--- config.mk ---
export PLATFORM = asap7
export DESIGN_NAME = jsilicon_cpu_flat
export DESIGN_NICKNAME = d
export VERILOG_FILES = /design/src/rtl/jsilicon_pkg.sv /design/src/rtl/jsilicon_if.sv /design/src/rtl/jsilicon_alu.sv /design/src/rtl/jsilicon_cpu.sv /design/src/flat_wrapper.sv
export SDC_FILE = /design/constraint.sdc
export NUM_CORES = 1
export LEC_CHECK = 0
export BUFFER_PORTS_ARGS = -buffer_cell BUFx2_ASAP7_75t_R
export CAP_MARGIN = 20
export CORE_UTILIZATION = 63
export CORNER = TC
export CTS_CLUSTER_SIZE = 30
export DETAILED_ROUTE_END_ITERATION = 10
export GPL_TIMING_DRIVEN = 1
export PLACE_DENSITY = 0.94
export SYNTH_ARGS = -nofsm -noshare
export SYNTH_HDL_FRONTEND = slang
export SYNTH_SLANG_ARGS = --single-unit
--- constraint.sdc ---
# times in ps, capacitances in fF
create_clock -name clock -period 540 [get_ports clock]
set_input_delay 0 -clock clock [delete_from_list [all_inputs] [get_ports clock]]
set_output_delay 0 -clock clock [all_outputs]
set_load 2 [all_outputs]
--- src/rtl/jsilicon_pkg.sv ---
// Shared definitions for the JSilicon accumulator core:
// opcodes, FSM states and instruction field helpers.
package jsilicon_pkg;

    localparam logic [3:0] OP_NOP = 4'h0;
    localparam logic [3:0] OP_LDI = 4'h1;
    localparam logic [3:0] OP_ADD = 4'h2;
    localparam logic [3:0] OP_SUB = 4'h3;
    localparam logic [3:0] OP_AND = 4'h4;
    localparam logic [3:0] OP_OR  = 4'h5;
    localparam logic [3:0] OP_XOR = 4'h6;
    localparam logic [3:0] OP_SHL = 4'h7;
    localparam logic [3:0] OP_SHR = 4'h8;
    localparam logic [3:0] OP_OUT = 4'h9;
    localparam logic [3:0] OP_JMP = 4'hA;
    localparam logic [3:0] OP_JZ  = 4'hB;
    localparam logic [3:0] OP_HLT = 4'hF;

    // Widest instruction the slicing helpers accept.
    localparam int MAX_IW = 64;

    typedef enum logic [1:0] {
        HALT,
        FETCH,
        EXEC,
        OUT_WAIT
    } state_t;

    function automatic logic [3:0] f_op(
        logic [MAX_IW-1:0] ins, int rw, int dw);
        return ins[rw+dw +: 4];
    endfunction

    function automatic logic [31:0] f_rd(
        logic [MAX_IW-1:0] ins, int rw, int dw);
        logic [31:0] m;
        m = (32'd1 << rw) - 32'd1;
        return 32'(ins >> dw) & m;
    endfunction

    function automatic logic [MAX_IW-1:0] f_field(
        logic [MAX_IW-1:0] ins, int dw);
        logic [MAX_IW-1:0] m;
        m = (64'd1 << dw) - 64'd1;
        return ins & m;
    endfunction

endpackage

--- src/rtl/jsilicon_if.sv ---
// Result port towards the UART transmitter:
// valid/ready handshake carrying one data word.
interface jsilicon_if #(
    parameter int DATA_W = 8
);
    logic              out_valid;
    logic [DATA_W-1:0] out_data;
    logic              out_ready;

    modport master (
        output out_valid,
        output out_data,
        input  out_ready
    );

    modport slave (
        input  out_valid,
        input  out_data,
        output out_ready
    );
endinterface

--- src/rtl/jsilicon_alu.sv ---
// Combinational ALU for opcodes ADD..SHR; other opcodes
// produce zero result and no carry.
module jsilicon_alu
    import jsilicon_pkg::*;
#(
    parameter int DATA_W = 8
) (
    input  logic [3:0]        op,
    input  logic [DATA_W-1:0] a,
    input  logic [DATA_W-1:0] b,
    output logic [DATA_W-1:0] result,
    output logic              carry,
    output logic              zero
);
    logic [DATA_W:0] wide;

    always_comb begin
        wide   = '0;
        result = '0;
        carry  = 1'b0;
        case (op)
            OP_ADD: begin
                wide   = {1'b0, a} + {1'b0, b};
                result = wide[DATA_W-1:0];
                carry  = wide[DATA_W];
            end
            // Top bit of the extended difference is the borrow.
            OP_SUB: begin
                wide   = {1'b0, a} - {1'b0, b};
                result = wide[DATA_W-1:0];
                carry  = wide[DATA_W];
            end
            OP_AND: result = a & b;
            OP_OR:  result = a | b;
            OP_XOR: result = a ^ b;
            OP_SHL: begin
                result = {a[DATA_W-2:0], 1'b0};
                carry  = a[DATA_W-1];
            end
            OP_SHR: begin
                result = {1'b0, a[DATA_W-1:1]};
                carry  = a[0];
            end
            default: ;
        endcase
        zero = (result == '0);
    end
endmodule

--- src/rtl/jsilicon_cpu.sv ---
// Multi-cycle accumulator CPU with loadable program memory,
// branches, halt/single-step and a valid/ready result port.
module jsilicon_cpu
    import jsilicon_pkg::*;
#(
    parameter  int DATA_W     = 8,
    parameter  int NREGS      = 4,
    parameter  int PROG_DEPTH = 16,
    localparam int RW         = $clog2(NREGS),
    localparam int AW         = $clog2(PROG_DEPTH),
    localparam int INSTR_W    = 4 + RW + DATA_W
) (
    input  logic               clock,
    input  logic               reset,
    input  logic               ena,
    input  logic               start,
    input  logic               step_mode,
    input  logic               load_en,
    input  logic [AW-1:0]      load_addr,
    input  logic [INSTR_W-1:0] load_data,
    jsilicon_if.master         res,
    output logic               halted,
    output logic [AW-1:0]      pc,
    output logic               zero_flag,
    output logic               carry_flag,
    input  logic [RW-1:0]      dbg_sel,
    output logic [DATA_W-1:0]  dbg_data
);
    state_t             state;
    logic [INSTR_W-1:0] ir;
    logic [INSTR_W-1:0] mem  [PROG_DEPTH];
    logic [DATA_W-1:0]  regs [NREGS];

    logic [3:0]        op;
    logic [RW-1:0]     rd;
    logic [RW-1:0]     rs;
    logic [DATA_W-1:0] field;
    logic [AW-1:0]     tgt;
    logic [AW-1:0]     pc_inc;
    logic [DATA_W-1:0] alu_res;
    logic              alu_carry;
    logic              alu_zero;

    assign op     = f_op(MAX_IW'(ir), RW, DATA_W);
    assign rd     = RW'(f_rd(MAX_IW'(ir), RW, DATA_W));
    assign field  = DATA_W'(f_field(MAX_IW'(ir), DATA_W));
    assign rs     = field[RW-1:0];
    assign tgt    = field[AW-1:0];
    assign pc_inc = pc + AW'(1);

    assign dbg_data = regs[dbg_sel];

    jsilicon_alu #(.DATA_W(DATA_W)) u_alu (
        .op     (op),
        .a      (regs[rd]),
        .b      (regs[rs]),
        .result (alu_res),
        .carry  (alu_carry),
        .zero   (alu_zero)
    );

    // Memory is deliberately left out of reset.
    always_ff @(posedge clock) begin
        if (!reset && ena && state == HALT && load_en)
            mem[load_addr] <= load_data;
    end

    always_ff @(posedge clock) begin
        if (reset) begin
            state         <= HALT;
            halted        <= 1'b1;
            pc            <= '0;
            ir            <= '0;
            zero_flag     <= 1'b0;
            carry_flag    <= 1'b0;
            res.out_valid <= 1'b0;
            res.out_data  <= '0;
            for (int i = 0; i < NREGS; i++)
                regs[i] <= '0;
        end else if (ena) begin
            unique case (state)
                HALT: begin
                    if (start) begin
                        state  <= FETCH;
                        halted <= 1'b0;
                    end
                end
                FETCH: begin
                    ir    <= mem[pc];
                    state <= EXEC;
                end
                EXEC: begin
                    pc     <= pc_inc;
                    state  <= step_mode ? HALT : FETCH;
                    halted <= step_mode;
                    case (op)
                        OP_LDI: regs[rd] <= field;
                        OP_ADD, OP_SUB, OP_AND, OP_OR,
                        OP_XOR, OP_SHL, OP_SHR: begin
                            regs[rd]   <= alu_res;
                            zero_flag  <= alu_zero;
                            carry_flag <= alu_carry;
                        end
                        // pc advances only once the word is taken.
                        OP_OUT: begin
                            pc            <= pc;
                            res.out_valid <= 1'b1;
                            res.out_data  <= regs[rd];
                            state         <= OUT_WAIT;
                            halted        <= 1'b0;
                        end
                        OP_JMP: pc <= tgt;
                        OP_JZ: begin
                            if (regs[rd] == '0)
                                pc <= tgt;
                        end
                        OP_HLT: begin
                            state  <= HALT;
                            halted <= 1'b1;
                        end
                        default: ;
                    endcase
                end
                OUT_WAIT: begin
                    if (res.out_ready) begin
                        res.out_valid <= 1'b0;
                        pc            <= pc_inc;
                        state         <= step_mode ? HALT : FETCH;
                        halted        <= step_mode;
                    end
                end
            endcase
        end
    end
endmodule

--- src/flat_wrapper.sv ---
// flat-port wrapper written by rule: the top's interface ports become plain ports
module jsilicon_cpu_flat import jsilicon_pkg::*;
#(
    parameter  int DATA_W     = 8,
    parameter  int NREGS      = 4,
    parameter  int PROG_DEPTH = 16,
    localparam int RW         = $clog2(NREGS),
    localparam int AW         = $clog2(PROG_DEPTH),
    localparam int INSTR_W    = 4 + RW + DATA_W
)
  (clock, reset, ena, start, step_mode, load_en, load_addr, load_data, halted, pc, zero_flag, carry_flag, dbg_sel, dbg_data, res_out_valid, res_out_data, res_out_ready);
  jsilicon_if #(.DATA_W(DATA_W)) res_i ();
  input  logic clock;
  input  logic reset;
  input  logic ena;
  input  logic start;
  input  logic step_mode;
  input  logic load_en;
  input  logic [AW-1:0] load_addr;
  input  logic [INSTR_W-1:0] load_data;
  output logic halted;
  output logic [AW-1:0] pc;
  output logic zero_flag;
  output logic carry_flag;
  input  logic [RW-1:0] dbg_sel;
  output logic [DATA_W-1:0] dbg_data;
  output wire logic [$bits(res_i.out_valid)-1:0] res_out_valid;
  output wire logic [$bits(res_i.out_data)-1:0] res_out_data;
  input wire logic [$bits(res_i.out_ready)-1:0] res_out_ready;
  assign res_out_valid = res_i.out_valid;
  assign res_out_data = res_i.out_data;
  assign res_i.out_ready = res_out_ready;
  jsilicon_cpu #(.DATA_W(DATA_W), .NREGS(NREGS), .PROG_DEPTH(PROG_DEPTH)) u_core (.clock(clock), .reset(reset), .ena(ena), .start(start), .step_mode(step_mode), .load_en(load_en), .load_addr(load_addr), .load_data(load_data), .res(res_i), .halted(halted), .pc(pc), .zero_flag(zero_flag), .carry_flag(carry_flag), .dbg_sel(dbg_sel), .dbg_data(dbg_data));
endmodule
### Word level (Yosys, flattened, before mapping)

Memory sizes are Yosys's and may differ from the RTL's. A register that Yosys moved wholly into a read port is not among the register bits.
Cells that the tools add are included.
Widths: inputs -> output; s select.

| storage, ports and cells | value |
|---|---|
| input bits | 27 |
| memories kept | 2 |
| bits in writable memories | 256 |
| output and inout port bits | 24 |
| bits in registers | 18 |
| logic and storage cells | 89 |

| cells by class | value |
|---|---|
| equal/unequal tests | 19 |
| add/subtract/negate cells | 3 |
| multiplexer cells | 36 |
| bitwise gates (word level) | 4 |
| reductions and logical operators | 18 |

Memories:

| memory | depth | width | read ports | clocked after memory_dff | wr ports | RTL line | RTL |
|---|---|---|---|---|---|---|---|
| u_core.mem | 16 | 14 | 1 | 1 | 1 | jsilicon_cpu.sv:31 | `logic [INSTR_W-1:0] mem [PROG_DEPTH];` |
| u_core.regs | 4 | 8 | 3 | 0 | 4 | jsilicon_cpu.sv:32 | `logic [DATA_W-1:0] regs [NREGS];` |

Operators by type and width:

| operator | count |
|---|---|
| $pmux 8 s7 | 1 |
| $eq 4x4->1 const B | 5 |
| $mux 1 | 20 |
| $eq 4x3->1 const B | 4 |
| $logic_not 8->1 | 2 |
| $mux 8 | 2 |
| $pmux 4 s3 | 1 |
| $reduce_and 4->1 | 3 |
| $add 8x8->9 | 1 |
| $reduce_and 3->1 | 3 |
| $sub 8x8->9 | 1 |
| $and 8x8->8 | 1 |
| $eq 4x2->1 const B | 2 |
| $mux 4 | 2 |
| $ne 2x2->1 const B | 4 |
| $or 8x8->8 | 1 |
| $pmux 2 s4 | 1 |
| $pmux 4 s2 | 1 |
| $reduce_or 8->1 | 1 |
| $xor 8x8->8 | 1 |
| $reduce_or 7->1 | 1 |
| $mux 2 | 3 |
| $add 4x1->4 const B | 1 |
| $eq 2x2->1 const B | 2 |
| 13 further kinds | 16 |

### Depth between registers and ports, before layout

Gate-level depths: netlist of run 1.

| logic depth | value |
|---|---|
| depth in word-level cells | 10 |
| depth in mapped cells | 15 |
| depth with buffers taken out | 13 |

### Cells and area by module

From an unflattened synthesis of run 1, not the netlist that was laid out.

| unflattened totals | value |
|---|---|
| cells, all modules | 1878 |
| area, all modules | 224.372 um^2 |

By module, submodules not included:

| module | sequential area each (um^2) | area an instance (um^2) | cells each | times used |
|---|---|---|---|---|
| jsilicon_cpu | 83.981 | 206.351 | 1712 | 1 |
| jsilicon_alu | 0.000 | 18.021 | 166 | 1 |

### Worst setup path before layout of run 1

OpenSTA, ideal clock, no wires.

| timing path | value |
|---|---|
| path type | reg-to-reg |
| start point | register u_core.ir[9] (read register of u_core.mem) |
| end point | register u_core.zero_flag |
| buffers on the path | 2 |
| slack | 74.3 ps |
| library setup time | 19.8 ps |
| arrival time | 445.9 ps |
| cell stages (with the launch flop) | 15 |
| required time | 520.2 ps |
| clock period less this slack | 465.7 ps |
| cells stage by stage | DFFHQNx1 BUFx12f BUFx12f AND2x2 AO211x2 AOI22x1 FAx1 AND2x2 AO21x1 XNOR2x2 XNOR2x2 AO222x2 NOR2x1 AND5x1 AO31x2 |

| between the ends | value |
|---|---|
| longest elaborated chain between the ends | 4 |
| elaborated cells on any way between the ends | 8 |
| classes of those cells | 2 x add/sub; 1 x mux; 3 x bitwise; 1 x reduce/logical; 1 x memory |

Ends and longest elaborated chain:

| item | RTL line | RTL |
|---|---|---|
| start: declaration | jsilicon_cpu.sv:30 | `logic [INSTR_W-1:0] ir;` |
| $mem_v2 4x8 * | -- |  |
| $sub 8x8->9, or another cell as far along | jsilicon_alu.sv:29 | `wide = {1'b0, a} - {1'b0, b};` |
| $pmux 8 s7 * | jsilicon_alu.sv:21 | `case (op)` |
| $logic_not 8->1 * | jsilicon_alu.sv:46 | `zero = (result == '0);` |
| end signal: assignment | jsilicon_cpu.sv:101 | `zero_flag <= alu_zero;` |
| end: declaration | jsilicon_cpu.sv:24 | `output logic zero_flag,` |

Every way passes the cells marked *; elsewhere a longest branch is shown, timed or not.
A chain may end at the register's enable or synchronous reset.

### Worst setup path after layout of run 1

Same ends and word-level chain as after synthesis.

==> results of run 1 <==
==> stage by stage <==
stage	hold slack [ps]	total power (µW)	cell area, µm²
after floorplan	8.203	1258	232.9
after detailed placement	45.80	1294	231.3
after global placement	46.07	1283	231.3
after global routing	1.146	1862	246.6
final	5.789	1818	246.6
after CTS	0.1035	1807	246.5
==> cells in the mapped netlist, types with 7 or more instances <==
master and count:
OAI21x1 33, OR2x2 25, BUFx6f 10, AND2x2 40, AOI21x1 12, BUFx2 129
AO21x1 298, DFFHQNx1 288, XNOR2x2 7, OA211x2 150, NOR2x1 265, MAJx2 7
AND3x1 49, AO211x2 18, OR4x1 7, AOI211x1 11, NAND2x1 168, AO221x1 9
INVx1 166, OR3x1 87, OA21x2 29, NOR3x1 7
==> area by class of cell <==
type / instances / share of cell area [%]
repair buffers: 176 / 5.428
multi-input cells: 1289 / 52.23
clock inverters: 2 / 0.05913
well taps: 140 / 1.656
flip-flops and latches: 288 / 34.07
inverters: 172 / 3.116
clock buffers: 58 / 3.435
==> worst max-delay path: stages (launching register included) <==
cell and delay (ps):
DFFHQNx1 97, INVx3 56, AO211x2 51, AOI22x1 24, FAx1 37, AND2x2 28, AO21x1 17, XNOR2x2 36
XNOR2x2 26, AO222x2 43, NOR2x1 16, AND5x1 46, AO31x2 22
==> cell families after synthesis <==
logic type,synth area share (%)
XOR/XNOR,0.6887
AND/OR/NAND/NOR,25.70
flip-flops,36.07
buffers and inverters,8.622
adder cells (fa/ha/maj),0.5698
AO/OA/AOI/OAI,28.36
==> path summary, 6_finish.rpt <==
path,to,slack [ps],depth (start not counted)
max,u_core.zero_flag$_SDFFE_PP0P_,21,12
min,u_core.mem[7][2]$_DFFE_PP_,6,5
max reg2reg,u_core.zero_flag$_SDFFE_PP0P_,21,12
min reg2reg,u_core.regs[3][7]$_DFFE_PP_,62,1
==> state kept, by name, summed over array words and instances (netlist names) <==
signal,flops
u_core.carry_flag,1
u_core.halted,1
u_core.ir,14
u_core.mem,224
u_core.pc,4
u_core.regs,32
u_core.res.out_data,8
u_core.res.out_valid,1
u_core.state,2
u_core.zero_flag,1
==> repair_timing <==
item | CTS | global route
setup endpoints to repair | 0 | 0
hold buffers | 91 | 1
endpoints found under the hold margin | 271 | 1
==> cell usage in the layout (no fill, tap or decap), types with 3 or more instances in the layout <==
cell      netlist  layout
OR3x1          87      87
AND4x1          5       5
OAI21x1        33      33
BUFx8           0      31
OA31x2          4       4
AOI22x1         3       3
NOR3x1          7       7
XOR2x2          3       3
XNOR2x2         7       7
AO21x2          3       3
DFFHQNx1      288     286
OR5x1           3       3
AO21x1        298     298
AO221x2         3       3
INVx3           4       6
AOI221x1        5       5
AO222x2         5       5
OAI22x1         4       4
AND5x1          4       4
OR4x1           7       7
BUFx4f          5       7
OA21x2         29      29
INVx1         166     165
OA211x2       150     150
AO32x1          5       5
INVx2           2       3
AO22x1          4       4
BUFx4           0       5
AND2x2         40      40
AND3x1         49      49
AOI211x1       11      11
AOI21x1        12      12
NAND2x1       168     168
BUFx2         129     154
MAJx2           7       7
AO221x1         9       9
AO211x2        18      18
NOR2x1        265     265
OR2x2          25      25
BUFx3           5      33
==> routing by layer <==
metal,up-vias,share of wire [%]
M7,-,0
M6,0,0
M5,2,3.6
M4,153,13
M3,1273,52
M2,9036,32
M1,6581,-
==> power groups by stage <==
stage	Combinational, µW	Sequential, µW	Clock, µW
2_1_floorplan	359	899	0
5_1_grt	426	900	536
3_3_place_gp	375	909	0
6_report	407	895	516
3_5_place_dp	383	911	0
4_1_cts	401	893	513
==> results.cfg, run 1 <==
[outcome]
status = completed

[clocking]
h-tree-depth = 2
cts_setup_buffers = 0
cts_made_buffers = 35
cts-root-buf = BUFx4
cts_tree = done
clkLatencyLatePin_ps = 99
cts_sinks = 288
path_clk_slew_ps = 16
clockBufferDepth = 3
cts_resized = 0

[place]
port-buffer-count = 50
place_ws_ps = 25.54
dpl.hpwl_um = 3121
dp.cells = 1973
globalplace.congestion = 0.6021

[global_routing]
track_usage_pct = 12.91
grt-ovfl-total = 0
grt_util_m2_pct = 28.03
grt_max_degree = 88
use_m4_pct = 2.788
grt_pass1_vias = 15507
grt_pass1_wl_um = 7741
m3_usage_pct = 28.19
busiest_layer = M3

[power_and_ir_drop]
p_clk_share_pct = 28.4
intPower_uw = 1327
leakagePower_uw = 0.2218
seq_power_share_pct = 49.2
swShare_pct = 27.00
power_density_nw_per_um2 = 7373
comb_power_share_pct = 22.4
ir_drop_mv = 2.568
switching_power_uw = 490.8

[cells_and_area]
fin_nets = 1991
antenna_cells = 0
fillCellCount = 1488
postLayoutCoreUtil_pct = 68.06
area_growth_pct = 5.898
layout.cells.non_filler = 2125
final_layout_size_suffix_gt1_share_pct = 27.81
multi_input_area_um2 = 128.8
seq_area_um2 = 84.02

[synthesis]
ys_top_cells_by_area = DFFHQNx1, AO21x1, NOR2x1, OA211x2, NAND2x1
ys.flop_type = DFFHQNx1
yosys_warnings = 1
synth_top_area_share_pct = 36.07
synth_cell_types = 51
synth-seq-cells = 288
synth.avg_cell_area_um2 = 0.1226
synth_top_area_cell = DFFHQNx1
syn_inst = 1900
syn_area_um2 = 232.9
syn-num-nets = 1929
synthArstFlopShare_pct = 0
yosysSeqAreaShare_pct = 36.07

[sta]
setup_ws_ps = 20.60
slew_violations = 0
timing.final.hold_violations = 0
finalCritPeriodShare_pct = 96.19
rsz0062_at_grt = false
clock-skew-final_ps = 9.076
layout_min_cycle_time_ps = 519.4
max_freq_mhz = 1925
fin_setup_tns_ps = 0
slew_headroom_pct = 15.15
setup_viol = 0
worst_slew_pin_slew_ps = 271.5

[hold_path]
holdCritStartpoint = load_data[2]
hold_path_class = input pin to flop

[drt]
dr.pass1.iters = 4
viasPerCell = 8.021
drt_iter0_markers = 438
routed_wl_um = 4891
wl_m3_um = 2538
drc = 0
final_antenna_net_count = 0
post_drt_wl_per_cell_um = 2.302
m2Wirelength_um = 1547
wl_m4_um = 628
vias = 17045

[critical_path]
startpoint = u_core.ir[9]$_SDFFE_PP0P_
startpoint_type = flop
rr_startpoint = u_core.ir[9]$_SDFFE_PP0P_
cp.arrival_ps = 603
cp_max_fo = 19
required_ps = 624
worstSetupPathType = flop to flop
endpoint_kind = flop

[floorplanning]
die_h_um = 21.23
die_x_um = 21.23
die_area_um2 = 450.5
num_rows = 70
start_util_pct = 64.27
ios = 51
coreArea_um2 = 362.3

[job]
cap_violations = 0
Power figures use the tool's default switching activity.
==> run 2: changes to the inputs <==
clock period = 572 ps   (was 540 ps; I/O delays follow)
==> results.cfg, run 2 (synthesized netlist as in run 1, its figures left out) <==
[job]
cap_violations = 0

[critical_path]
rr_startpoint = u_core.ir[8]$_SDFFE_PP0P_
worstSetupPathType = flop to flop
required_ps = 656
cpPeakStageDelay_ps = 79
cp.arrival_ps = 609
startpoint_type = flop
crit_chain = INVx1 -> OA211x2 -> OR2x2 -> FAx1 -> AND2x2 -> AO21x1 -> XNOR2x2 -> XNOR2x2 -> AO222x2 -> NOR2x1 -> AND5x1 -> AO31x2
cp_slowest_cell = DFFHQNx1
reg2reg_slack_ps = 47
rr_worst_depth = 12
cp_max_fo = 11
endpoint_kind = flop
rr_endpoint = u_core.zero_flag$_SDFFE_PP0P_
cp_common_cell = XNOR2x2

[sta]
setup_viol = 0
worst_slew_pin_slew_ps = 238.7
finalCritPeriodShare_pct = 91.84
slew_headroom_pct = 25.40
fin_setup_tns_ps = 0
max_freq_mhz = 1904
setup_ws_ps = 46.70
clock-skew-final_ps = 7.919
rsz0062_at_grt = false
timing.final.hold_violations = 0
layout_min_cycle_time_ps = 525.3
slew_violations = 0

[power_and_ir_drop]
p_clk_share_pct = 29.3
switching_power_uw = 464.6
finalPower_uw = 1739
ir_drop_mv = 2.275
comb_power_share_pct = 22.1
power_density_nw_per_um2 = 7037
seq_power_share_pct = 48.6
swShare_pct = 26.71
intPower_uw = 1274
leakagePower_uw = 0.2228

[clocking]
clkLatencyLatePin_ps = 99
cts_resized = 0
cts_sinks = 288
path_clk_slew_ps = 15
h-tree-depth = 2
cts_made_buffers = 35
cts-root-buf = BUFx4
clockBufferDepth = 3
cts_tree = done

[floorplanning]
num_rows = 70
start_util_pct = 64.27
ios = 51
die_area_um2 = 450.5
die_x_um = 21.23
coreArea_um2 = 362.3
die_h_um = 21.23

[cells_and_area]
top_register = u_core.mem
final_layout_size_suffix_gt1_share_pct = 27.81
area_growth_pct = 6.149
largest_reg_flops = 224
top_regs = u_core.mem (224), u_core.regs (32), u_core.ir (14)
antenna_cells = 0
layout_common_cells = AO21x1, DFFHQNx1, NOR2x1, NAND2x1, INVx1
fin_nets = 1991
final_common_cell = AO21x1

[global_routing]
grt_pass1_vias = 15709
track_usage_pct = 12.93
grt-ovfl-total = 0
grt_max_degree = 91
grt_pass1_wl_um = 7761

[drt]
drc = 0
post_drt_wl_per_cell_um = 2.321
routed_wl_um = 4933
dr.pass1.iters = 4
final_antenna_net_count = 0
viasPerCell = 8.134
drt_iter0_markers = 410
vias = 17285

[outcome]
status = completed

[place]
place_ws_ps = 53.50
dpl.hpwl_um = 3107
globalplace.congestion = 0.5910
port-buffer-count = 50

[hold_path]
holdCritStartpoint = load_data[4]
hold_path_class = input pin to flop
hold_end = u_core.mem[5][4]$_DFFE_PP_
worstHoldPathCells = 5
-- run 2: cell types whose count changed in the layout (fill, tap and decap cells not counted) --
cell | before | now
BUFx24 | 1 | 2
BUFx3 | 33 | 30
BUFx10 | 2 | 4
-- run 2: worst max path at each step --
stage | to | start | cells past startpoint
after CTS | u_core.zero_flag$_SDFFE_PP0P_ | u_core.ir[8]$_SDFFE_PP0P_ | 12
after global placement | u_core.zero_flag$_SDFFE_PP0P_ | u_core.ir[8]$_SDFFE_PP0P_ | 12
after detailed placement | u_core.zero_flag$_SDFFE_PP0P_ | u_core.ir[8]$_SDFFE_PP0P_ | 12
after floorplan | u_core.zero_flag$_SDFFE_PP0P_ | u_core.ir[9]$_SDFFE_PP0P_ | 14
final | u_core.zero_flag$_SDFFE_PP0P_ | u_core.ir[8]$_SDFFE_PP0P_ | 12
after global routing | u_core.zero_flag$_SDFFE_PP0P_ | u_core.ir[8]$_SDFFE_PP0P_ | 12
-- run 2: area by class of cell --
type | count | area (µm²)
multi-input cells | 1289 | 128.8
fillers | 1478 | 115.1
flip-flops and latches | 288 | 84.02
repair buffers | 176 | 13.47
clock buffers | 58 | 8.967
inverters | 172 | 7.684
well taps | 140 | 4.082
clock inverters | 2 | 0.1458
-- run 2: routing by layer --
| layer | vias up | routed length [µm] | track usage [%] |
|---|---|---|---|
| M5 | 2 | 162 | 3.099 |
| M6 | 0 | 2 | 0 |
| M2 | 9167 | 1520 | 27.84 |
| M1 | 6581 | - | - |
| M4 | 157 | 656 | 2.711 |
| M3 | 1378 | 2591 | 28.69 |
| M7 | - | 0 | 0 |
-- run 2: stage by stage --
step | area (µm²) | instances | hold slack [ps] | util [%]
2_1_floorplan | 232.9 | 1900 | 8.203 | -
3_5_place_dp | 231.2 | 1971 | 31.51 | 63.81
6_report | 247.2 | 2125 | 4.360 | 68.22
3_3_place_gp | 231.2 | 1971 | 31.49 | 63.81
5_1_grt | 247.2 | 2125 | 0.8820 | 68.22
4_1_cts | 247.2 | 2125 | 0.08911 | 68.22
-- run 2: power by group through the flow --
stage               logic (µW)  clock network [µW]  registers, µW
global placement           354                   0            858
global route               401                 528            850
finish                     385                 510            845
CTS                        379                 508            844
detailed placement         361                   0            861
floorplan                  339                   0            849
-- run 2: timing repair --
action | 4_1_cts | 5_1_grt
hold endpoints to repair | 253 | 0
hold buffers | 94 | 0
setup buffers | 0 | 0
-- run 2: critical path, delay by kind of cell (launching register included) --
kind	cells	cell delay, ps
buf+inv	1	57
flops	1	79
simple gates	4	130
xor+xnor	2	62
fa+ha+maj	1	35
compound gates	4	145
==> run 3: changes to the inputs <==
ABC_AREA = 1   (was not set)
PLACE_DENSITY = 0.92   (was 0.94)
TNS_END_PERCENT = 1   (was not set)
==> results.cfg, run 3 <==
[synthesis]
yosys_warnings = 1
synth.avg_cell_area_um2 = 0.1268
syn_area_um2 = 220.4
synth_top_area_share_pct = 38.11
synth-seq-cells = 288
ys_top_cells_by_area = DFFHQNx1, AO21x1, NOR2x1, BUFx2, OAI21x1
synth_common_cells = AO21x1, NOR2x1, DFFHQNx1, BUFx2, INVx1
yosysSeqAreaShare_pct = 38.11
synth_cell_types = 42
ys.flop_type = DFFHQNx1
yosysMostFrequentCell = AO21x1
syn-num-nets = 1767
synth_top_area_cell = DFFHQNx1
syn_inst = 1738
synthArstFlopShare_pct = 0

[cells_and_area]
final_common_cell = AO21x1
postLayoutCoreUtil_pct = 68.90
layout_common_cells = AO21x1, NOR2x1, DFFHQNx1, BUFx2, INVx1
top_register = u_core.mem
largest_reg_flops = 224
fin_nets = 1848
fillCellCount = 1504
seq_area_um2 = 84.00
antenna_cells = 0
final_layout_size_suffix_gt1_share_pct = 22.27
area_growth_pct = 6.940
multi_input_area_um2 = 120.3
top_regs = u_core.mem (224), u_core.regs (32), u_core.ir (14)

[sta]
clock-skew-final_ps = 8.899
rsz0062_at_grt = false
fin_setup_tns_ps = 0
layout_min_cycle_time_ps = 515.2
max_freq_mhz = 1941
finalCritPeriodShare_pct = 90.07
slew_headroom_pct = 24.20
worst_slew_pin_slew_ps = 242.6
slew_violations = 0
timing.final.hold_violations = 0
setup_viol = 0

[drt]
wl_m3_um = 2476
m2Wirelength_um = 1571
routed_wl_um = 4764
post_drt_wl_per_cell_um = 2.410
drc = 0
drt_iter0_markers = 460
wl_m4_um = 602
final_antenna_net_count = 0
dr.pass1.iters = 4
viasPerCell = 8.098
vias = 16009

[clocking]
clkLatencyLatePin_ps = 98
cts_resized = 0
cts_made_buffers = 35
clockBufferDepth = 3
path_clk_slew_ps = 17
cts_sinks = 288
cts-root-buf = BUFx4
cts_tree = done
h-tree-depth = 2

[global_routing]
grt_max_degree = 59
grt_pass1_vias = 14552
grt_pass1_wl_um = 7431
grt-ovfl-total = 0
track_usage_pct = 13.22

[floorplanning]
start_util_pct = 64.43
num_rows = 68
coreArea_um2 = 342.0
die_x_um = 20.70
die_h_um = 20.70
ios = 51
die_area_um2 = 428.6

[critical_path]
crit_buf_inv = 3
endpoint_kind = flop
startpoint_type = flop
rr_worst_depth = 18
cp_slowest_cell = DFFHQNx1
required_ps = 665
cp_max_fo = 19
cp_common_cell = NOR2x1
crit_family = simple AND/OR/NAND/NOR gates
cpPeakStageDelay_ps = 108
crit_chain = INVx11 -> NOR2x1 -> NOR2x1 -> NOR2x2 -> NOR2x2 -> FAx1 -> INVx1 -> OAI22x1 -> NOR2x1 -> NAND3x1 -> NOR2x1 -> NAND2x1 -> NOR2x1 -> NAND3x1 -> NOR3x1 -> NAND2x1 -> AOI21x1 -> BUFx2
cp.arrival_ps = 608
worstSetupPathType = flop to flop
cp_num_cells = 18

[power_and_ir_drop]
comb_power_share_pct = 22.5
power_density_nw_per_um2 = 7343
switching_power_uw = 461.1
p_clk_share_pct = 29.1
ir_drop_mv = 2.279
seq_power_share_pct = 48.4
leakagePower_uw = 0.2085
intPower_uw = 1269
swShare_pct = 26.64

[place]
port-buffer-count = 50
globalplace.congestion = 0.6120
dpl.hpwl_um = 3030

[job]
cap_violations = 0

[outcome]
status = completed

[hold_path]
worstHoldPathCells = 5
hold_path_class = input pin to flop
-- run 3: cells by family (layout without fill, tap and decap cells) --
kind of cell,Yosys count,after routing,synth area share (%)
AO/OA/AOI/OAI,684,684,32.40
buffers and inverters,244,347,7.323
adder cells (fa/ha/maj),2,2,0.1852
XOR/XNOR,9,9,0.6616
AND/OR/NAND/NOR,511,511,21.33
flip-flops,288,288,38.11
-- run 3: layout make-up --
cell class | instances | area share [%]
Tap cell | 136 | 1.683
Clock buffer | 59 | 3.811
Inverter | 117 | 2.369
Sequential cell | 288 | 35.64
Multi-Input combinational cell | 1206 | 51.03
Timing Repair Buffer | 171 | 5.469
-- run 3: worst paths after layout --
path / start / to / slack (ps)
worst max-delay path: u_core.ir[8]$_SDFFE_PP0P_ / u_core.zero_flag$_SDFFE_PP0P_ / 57
worst min-delay path: load_data[9] / u_core.mem[8][9]$_DFFE_PP_ / 5
worst max register to register: u_core.ir[8]$_SDFFE_PP0P_ / u_core.zero_flag$_SDFFE_PP0P_ / 57
worst min register to register: u_core.ir[2]$_SDFFE_PP0P_ / u_core.ir[2]$_SDFFE_PP0P_ / 60
-- run 3: worst min-delay path: stages --
cell and delay (ps):
BUFx2 15, BUFx2 17, BUFx2 18, BUFx2 34, AO21x1 29
-- run 3: metrics by stage --
step	instance area (µm²)	cells	total power, µW	hold slack [ps]	setup slack, ps
CTS	235.6	1976	1725	0.1008	63.20
finish	235.7	1977	1731	4.514	56.80
global placement	220.0	1826	1213	45.86	92.62
detailed placement	220.0	1826	1221	47.64	84.81
floorplan	220.4	1738	1185	8.203	144.6
global route	235.7	1977	1770	0.4046	37.23
-- run 3: layer usage --
metal / up-vias / global-route usage, % / share of wire [%]
M1: 6071 / - / -
M2: 8605 / 30.21 / 33
M3: 1224 / 28.82 / 52
M4: 109 / 2.045 / 13
M5: 0 / 2.649 / 2.4
M6: 0 / 0 / 0
M7: - / 0 / 0
-- run 3: power by group through the flow --
stage,sequential [µW],clock (µW),combinational [µW]
CTS,836,503,386
global route,841,523,406
detailed placement,854,0,367
finish,837,504,390
floorplan,844,0,341
global placement,852,0,361
-- run 3: repair_timing --
action,in CTS,in global routing
hold buffers,91,1
endpoints found under the hold margin,246,3
setup buffers,0,0
